==> config.mk <==
export PLATFORM = asap7
export DESIGN_NAME = config_ram_arbiter
export DESIGN_NICKNAME = d
export VERILOG_FILES = /design/src/rtl/config_ram_arbiter.sv
export SDC_FILE = /design/constraint.sdc
export NUM_CORES = 1
export LEC_CHECK = 0
export BUFFER_PORTS_ARGS = -buffer_cell BUFx2_ASAP7_75t_R
export CORE_UTILIZATION = 25
export CORNER = BC
export CTS_CLUSTER_SIZE = 40
export DETAILED_ROUTE_END_ITERATION = 10
export PLACE_DENSITY_LB_ADDON = 0.25
export SYNTH_ARGS = -nofsm -noshare
export SYNTH_HDL_FRONTEND = slang
export SYNTH_SLANG_ARGS = --single-unit
==> constraint.sdc <==
# times in ps, capacitances in fF
create_clock -name CLK -period 490 [get_ports CLK]
set_input_delay 49 -clock CLK [delete_from_list [all_inputs] [get_ports CLK]]
set_output_delay 49 -clock CLK [all_outputs]
set_load 2 [all_outputs]
==> src/rtl/config_ram_arbiter.sv <==
// rtl/config_ram_arbiter.sv - round-robin two-port arbiter/sequencer for the config RAM
// Serialises bus-side and loader accesses; watchdog aborts accesses stuck on ram_busy.
module config_ram_arbiter #(
    parameter int N_BYTES   = 4,
    parameter int DEPTH     = 256,
    parameter int ADDR_BITS = $clog2(DEPTH),
    parameter int N_BITS    = N_BYTES * 8,
    parameter int TIMEOUT   = 16
) (
    input  logic                 CLK,
    input  logic                 nRST,
    input  logic                 req0,
    input  logic                 req1,
    input  logic                 we0,
    input  logic                 we1,
    input  logic [ADDR_BITS-1:0] addr0,
    input  logic [ADDR_BITS-1:0] addr1,
    input  logic [N_BITS-1:0]    wdata0,
    input  logic [N_BITS-1:0]    wdata1,
    input  logic [N_BYTES-1:0]   be0,
    input  logic [N_BYTES-1:0]   be1,
    output logic                 done0,
    output logic                 done1,
    output logic [N_BITS-1:0]    rdata0,
    output logic [N_BITS-1:0]    rdata1,
    output logic                 err0,
    output logic                 err1,
    output logic [ADDR_BITS-1:0] ram_addr,
    output logic [N_BITS-1:0]    ram_wdata,
    output logic [N_BYTES-1:0]   ram_byte_en,
    output logic                 ram_wen,
    output logic                 ram_ren,
    input  logic [N_BITS-1:0]    ram_rdata,
    input  logic                 ram_busy
);
    localparam int CW = (TIMEOUT > 1) ? $clog2(TIMEOUT) : 1;

    typedef enum logic [1:0] {IDLE, ACCESS, RESP} state_t;

    state_t                 state, next_state;
    logic                   last_grant;
    logic                   id;
    logic                   lat_we;
    logic [ADDR_BITS-1:0]   lat_addr;
    logic [N_BITS-1:0]      lat_wdata;
    logic [N_BYTES-1:0]     lat_be;
    logic [CW-1:0]          counter;
    logic                   grant;
    logic                   grant_id;
    logic                   timed_out;

    assign ram_addr    = lat_addr;
    assign ram_wdata   = lat_wdata;
    assign ram_byte_en = lat_be;

    always_ff @(posedge CLK or negedge nRST) begin
        if (!nRST) begin
            state <= IDLE;
        end else begin
            state <= next_state;
        end
    end

    always_comb begin
        next_state = state;
        grant      = 1'b0;
        grant_id   = 1'b0;
        timed_out  = 1'b0;
        ram_wen    = 1'b0;
        ram_ren    = 1'b0;
        done0      = 1'b0;
        done1      = 1'b0;
        case (state)
            IDLE: begin
                if (req0 || req1) begin
                    grant      = 1'b1;
                    // On contention the port that did not win last time goes next
                    grant_id   = (req0 && req1) ? ~last_grant : req1;
                    next_state = ACCESS;
                end
            end
            ACCESS: begin
                ram_wen   = lat_we;
                ram_ren   = ~lat_we;
                timed_out = (TIMEOUT != 0) && ram_busy && (counter == CW'(TIMEOUT - 1));
                if (!ram_busy || timed_out) begin
                    next_state = RESP;
                end
            end
            RESP: begin
                done0      = ~id;
                done1      = id;
                next_state = IDLE;
            end
            default: next_state = IDLE;
        endcase
    end

    always_ff @(posedge CLK or negedge nRST) begin
        if (!nRST) begin
            last_grant <= 1'b1;
            id         <= 1'b0;
            lat_we     <= 1'b0;
            lat_addr   <= '0;
            lat_wdata  <= '0;
            lat_be     <= '0;
            counter    <= '0;
            rdata0     <= '0;
            rdata1     <= '0;
            err0       <= 1'b0;
            err1       <= 1'b0;
        end else begin
            if (grant) begin
                id         <= grant_id;
                last_grant <= grant_id;
                lat_we     <= grant_id ? we1 : we0;
                lat_addr   <= grant_id ? addr1 : addr0;
                lat_wdata  <= grant_id ? wdata1 : wdata0;
                lat_be     <= grant_id ? be1 : be0;
                counter    <= '0;
            end
            if (state == ACCESS) begin
                if (!ram_busy) begin
                    if (id) begin
                        rdata1 <= lat_we ? '0 : ram_rdata;
                        err1   <= 1'b0;
                    end else begin
                        rdata0 <= lat_we ? '0 : ram_rdata;
                        err0   <= 1'b0;
                    end
                end else if (timed_out) begin
                    if (id) begin
                        rdata1 <= '0;
                        err1   <= 1'b1;
                    end else begin
                        rdata0 <= '0;
                        err0   <= 1'b1;
                    end
                end else begin
                    counter <= counter + 1'b1;
                end
            end
        end
    end
endmodule

==> results of run 1 <==
## through the flow
stage / setup slack [ps] / instance area, um^2 / util / instances
finish: 195 / 119 / 0.348 / 1100
CTS: 222 / 118 / 0.346 / 1090
global placement: 228 / 109 / 0.320 / 1010
detailed placement: 227 / 109 / 0.320 / 1010
global route: 193 / 119 / 0.348 / 1100
floorplan: 318 / 91.7 / - / 664
## worst max-delay path, stage by stage (launching register included)
cell,delay (ps)
DFFASRHQNx1,60
OA211x2,58
BUFx6f,29
OA21x2,42
OA22x2,19
## sequential cells by signal (all words and copies together) (netlist names)
register	count
counter	4
err0	1
err1	1
id	1
last_grant	1
lat_we	1
ram_addr	8
ram_byte_en	4
ram_wdata	32
rdata0	32
rdata1	32
state	2
## per-layer routing
metal	vias up	wire, um	global-route usage
M1	2485	-	-
M2	3551	918	0.147
M3	449	934	0.107
M4	111	281	0.0417
M5	0	87	0.0207
M6	0	0	0
M7	-	0	0
## cells in the mapped netlist
cell	instances	area, um^2
DFFASRHQNx1	119	45.1
INVx1	115	5.03
OAI22x1	64	9.33
NOR2x1	49	4.29
OA21x2	46	4.69
OA22x2	45	6.56
NAND2x1	36	3.15
BUFx2	18	1.31
BUFx6f	13	1.90
AND3x1	7	0.612
BUFx12f	6	1.57
OR3x1	5	0.437
AND2x2	3	0.262
AO21x1	3	0.262
BUFx3	3	0.262
OAI21x1	3	0.350
AOI211x1	2	0.350
AOI22x1	2	0.292
AND4x1	1	0.102
AO32x1	1	0.117
NAND2x2	1	0.146
OA211x2	1	0.117
OR4x1	1	0.102
OR4x2	1	0.117
TIEHIx1	1	0.0437
## final timing paths
check	from	to	slack, ps	cells after the start
setup reg to reg	state[1]$_DFFE_PN0P_	ram_wdata[3]$_DFFE_PN0P_	195	4
setup / recovery	state[1]$_DFFE_PN0P_	ram_wdata[3]$_DFFE_PN0P_	195	4
hold / removal	ram_rdata[19]	rdata0[19]$_DFFE_PN0P_	4	3
hold reg to reg	rdata0[23]$_DFFE_PN0P_	rdata0[23]$_DFFE_PN0P_	39	1
min in group asynchronous	nRST	ram_wdata[13]$_DFFE_PN0P_	6	2
max in group asynchronous	nRST	rdata1[23]$_DFFE_PN0P_	371	3
## power groups by stage
stage               sequential (mW)  combinational, mW  clock [mW]
global placement              0.727              0.913           0
detailed placement            0.728              0.913           0
CTS                           0.721              0.925       0.425
finish                        0.720              0.928       0.415
global route                  0.731              0.977       0.437
floorplan                     0.703              0.705           0
## layout make-up
type	instances	area, um^2
clock buffer	20	3.91
clock inverter	12	1.31
fill	1668	222
inverter	115	5.03
multi-input combinational	271	31.3
sequential	119	45.1
tap	136	3.97
tie	119	5.21
timing repair buffer	308	22.8
## cell usage in the layout (no fill, tap or decap), drive strengths merged
cell / count
AND2: 3
AND3: 7
AND4: 1
AO21: 3
AO32: 1
AOI211: 2
AOI22: 2
BUF: 328
CKINVDC: 1
DFFASRHQN: 119
INV: 126
NAND2: 37
NOR2: 49
OA21: 46
OA211: 1
OA22: 45
OAI21: 3
OAI22: 64
OR3: 5
OR4: 2
TIEHI: 119
## what timing repair did
action	4_1_cts	5_1_grt
endpoints found under the setup margin	0	0
hold endpoints to repair	51	16
hold buffers	48	10
## cell families after synthesis
logic type             share of synthesized area
AOI/OAI and AO/OA                          0.255
other                                   0.000506
buffers and inverters                      0.116
DFF                                        0.521
and+or+nand+nor                            0.107
==> impl_metrics.json, run 1 <==
{
  "status": "completed",
  "first_global_vias": 6182,
  "tns_ps": 0,
  "cts.path.max_buffers": 2,
  "first_iter_violations": 167,
  "vdd_drop_max_v": 0.00382,
  "p_switching_mw": 0.768,
  "slew_headroom": 0.190,
  "initial_core_util": 0.254,
  "detail_route.vias_per_cell": 6.00,
  "clockRootBuffer": "BUFx4",
  "fp.dieH_um": 20.6,
  "finalCritPeriodShare": 0.603,
  "ant_nets": 0,
  "grt_use_total": 0.0635,
  "leakagePower_nw": 50.2,
  "cp_max_fo": 83,
  "p_sw_frac": 0.372,
  "cts_resized": 0,
  "finalMaxSlewViolations": 0,
  "hold_violations": 0,
  "crit_path_start_kind": "flip-flop",
  "clk_pin_slew_ps": 11,
  "pwr-share-seq": 0.349,
  "die_area_um2": 424,
  "finClkSkew_ps": 2.98,
  "ys_seq_area_frac": 0.521,
  "synth_area_um2": 86.5,
  "holdWs_ps": 4.17,
  "min_period_ps": 295,
  "cp.arrival_ps": 351,
  "num_vias": 6596,
  "area_growth_pct": 37.1,
  "hold_path_class": "input pin to flip-flop",
  "fmax_mhz": 3390,
  "required_ps": 546,
  "powerDensity_nw_per_um2": 17400,
  "setup_viol": 0,
  "synth_cells": 546,
  "gp_congestion": 0.547,
  "ys_ff_latch": 119,
  "tightest_slew_ps": 259,
  "wl_per_cell_um": 2.02,
  "dpl.hpwl_um": 1600,
  "drt_wl_total_um": 2220,
  "critPathKind": "flip-flop to flip-flop",
  "power_mw": 2.06,
  "portBuffers": 240,
  "grt_first_pass_wirelength_um": 3420,
  "route.detailed.drc": 0,
  "p_int_mw": 1.29,
  "worst_setup_path_end_kind": "flip-flop",
  "core.rowCount": 68,
  "yosys_warnings": 1,
  "core-area_um2": 341,
  "clkLatencyLatePin_ps": 62,
  "fp.dieW_um": 20.6,
  "drt-pass1-iter-count": 4,
  "postCtsSetupBuffers": 0,
  "cts.sinks": 119,
  "cts_tree": "done",
  "ys_types": 25,
  "htree_levels": 4,
  "post_synth.cell_area_avg_um2": 0.158,
  "num_antenna_cells": 0,
  "nets": 1078,
  "cts_made_buffers": 17,
  "drv_cap": 0,
  "clkPwrFrac": 0.201,
  "rsz0062_at_grt": "no",
  "grt_max_degree": 84,
  "overflow": 0,
  "share_comb_of_total_power": 0.450,
  "io_pins": 241,
  "drive_above_1_share": 0.453
}
Note: power is estimated with default switching activity, not from simulation.
==> inputs of run 2 (changes only) <==
==> constraint.sdc (replaced) <==
# times in ps, capacitances in fF
create_clock -name CLK -period 270 [get_ports CLK]
set_input_delay 27 -clock CLK [delete_from_list [all_inputs] [get_ports CLK]]
set_output_delay 27 -clock CLK [all_outputs]
set_load 2 [all_outputs]
==> impl_metrics.json, run 2 (same netlist as run 1, synthesis figures left out) <==
{
  "cp_max_fo": 31,
  "drt-pass1-iter-count": 4,
  "critPathBufInv": 2,
  "slew_headroom": 0.645,
  "dr_wl_m4_um": 269,
  "drive_above_1_share": 0.531,
  "max_stage_delay_ps": 60,
  "fp.dieH_um": 20.6,
  "num_antenna_cells": 0,
  "layout_commonest_cell": "BUFx2",
  "htree_levels": 4,
  "grt_max_degree": 47,
  "status": "completed",
  "core-area_um2": 341,
  "vdd_drop_max_v": 0.00566,
  "grt_first_pass_wirelength_um": 3700,
  "initial_core_util": 0.254,
  "hold_violations": 0,
  "mostFrequentLayoutCells": "BUFx2, DFFASRHQNx1, TIEHIx1, INVx1, OAI22x1",
  "fp.dieW_um": 20.6,
  "io_pins": 241,
  "drv_cap": 0,
  "hp-start": "ram_rdata[20]",
  "use_m3": 0.121,
  "clockRootBuffer": "BUFx4",
  "holdBufCountCts": 204,
  "grt-busiest-layer": "M2",
  "dpl.hpwl_um": 1670,
  "core.rowCount": 68,
  "tightest_slew_ps": 114,
  "area_growth_pct": 51.5,
  "setup_viol": 0,
  "finalCritPeriodShare": 0.838,
  "postCtsSetupBuffers": 0,
  "grt_use_total": 0.0680,
  "first_iter_violations": 148,
  "drt_wl_total_um": 2360,
  "dr_wl_m3_um": 1030,
  "cts_resized": 0,
  "route.detailed.drc": 0,
  "ant_nets": 0,
  "power_mw": 4.02,
  "cts_tree": "done",
  "hold_path_class": "input pin to flip-flop",
  "critPathLaunch": "state[1]$_DFFE_PN0P_",
  "rsz0062_at_grt": "no",
  "gp_congestion": 0.552,
  "use_m4": 0.0389,
  "m2Wirelength_um": 968,
  "leakagePower_nw": 58.6,
  "num_vias": 7378,
  "min_period_ps": 226,
  "critPathTopFamily": "compound AO/OA/AOI/OAI gates",
  "crit_path_start_kind": "flip-flop",
  "fmax_mhz": 4420,
  "finClkSkew_ps": 3.52,
  "overflow": 0,
  "die_area_um2": 424,
  "cp.arrival_ps": 282,
  "required_ps": 326,
  "r2r_start": "state[1]$_DFFE_PN0P_",
  "path_cells": "OA211x2 -> BUFx6f -> OA21x2 -> OA22x2 -> BUFx2",
  "detail_route.vias_per_cell": 5.86,
  "critPathKind": "flip-flop to flip-flop",
  "wl_per_cell_um": 1.87,
  "first_global_vias": 7143,
  "crit_slowest_cell": "DFFASRHQNx1",
  "cts.sinks": 119,
  "cts.path.max_buffers": 2,
  "clkLatencyLatePin_ps": 61,
  "worst_setup_path_end_kind": "flip-flop",
  "tns_ps": 0,
  "grt_use_m2": 0.155,
  "finalMaxSlewViolations": 0,
  "cts_made_buffers": 17,
  "nets": 1237,
  "clk_pin_slew_ps": 12,
  "portBuffers": 240,
  "powerDensity_nw_per_um2": 30700
}
## run 2: cell count changes in the layout (fill, tap and decap cells not counted), sizes merged
cell     before  now
BUF         328  494
CKINVDC       1    0
INV         126  120
## run 2: final timing paths
path	end	slack, ps	cells past startpoint
setup / recovery	ram_wdata[0]$_DFFE_PN0P_	44	5
hold / removal	rdata0[20]$_DFFE_PN0P_	6	5
setup reg to reg	ram_wdata[0]$_DFFE_PN0P_	44	5
hold reg to reg	rdata1[22]$_DFFE_PN0P_	39	1
max in group asynchronous	rdata1[21]$_DFFE_PN0P_	203	5
min in group asynchronous	ram_wdata[17]$_DFFE_PN0P_	12	5
## run 2: final cells by class
class,count,area (um^2)
Tap cell,136,3.97
Tie cell,119,5.21
Clock buffer,27,5.09
Multi-Input combinational cell,271,31.3
Clock inverter,5,0.365
Fill cell,1766,210
Timing Repair Buffer,467,35.0
Inverter,115,5.03
Sequential cell,119,45.1
## run 2: power by group
group	total [mW]	switching [mW]	internal, mW
registers	1.30	0.242	1.06
clock network	0.812	0.287	0.524
logic	1.91	0.900	1.01
total	4.02	1.43	2.59
## run 2: per-stage QoR
step	worst slack, ps	hold WS (ps)	cell area, um^2	instances	utilization
after floorplan	97.7	1.21	91.7	664	-
after global placement	62.1	38.3	111	1022	0.325
after detailed placement	60.9	38.6	111	1022	0.325
after CTS	51.8	0.0602	131	1258	0.384
after global routing	40.6	2.76	131	1259	0.384
final	43.7	5.94	131	1259	0.384
## run 2: routing by layer
metal / share of wire / vias up
M1: - / 2803
M2: 0.41 / 4028
M3: 0.44 / 440
M4: 0.11 / 107
M5: 0.039 / 0
M6: 0 / 0
M7: 0 / -
## run 2: worst min-delay path, cell delays in order
cell	delay, ps
BUFx2	10
BUFx2	12
BUFx2	12
NAND2x1	11
OAI22x1	7
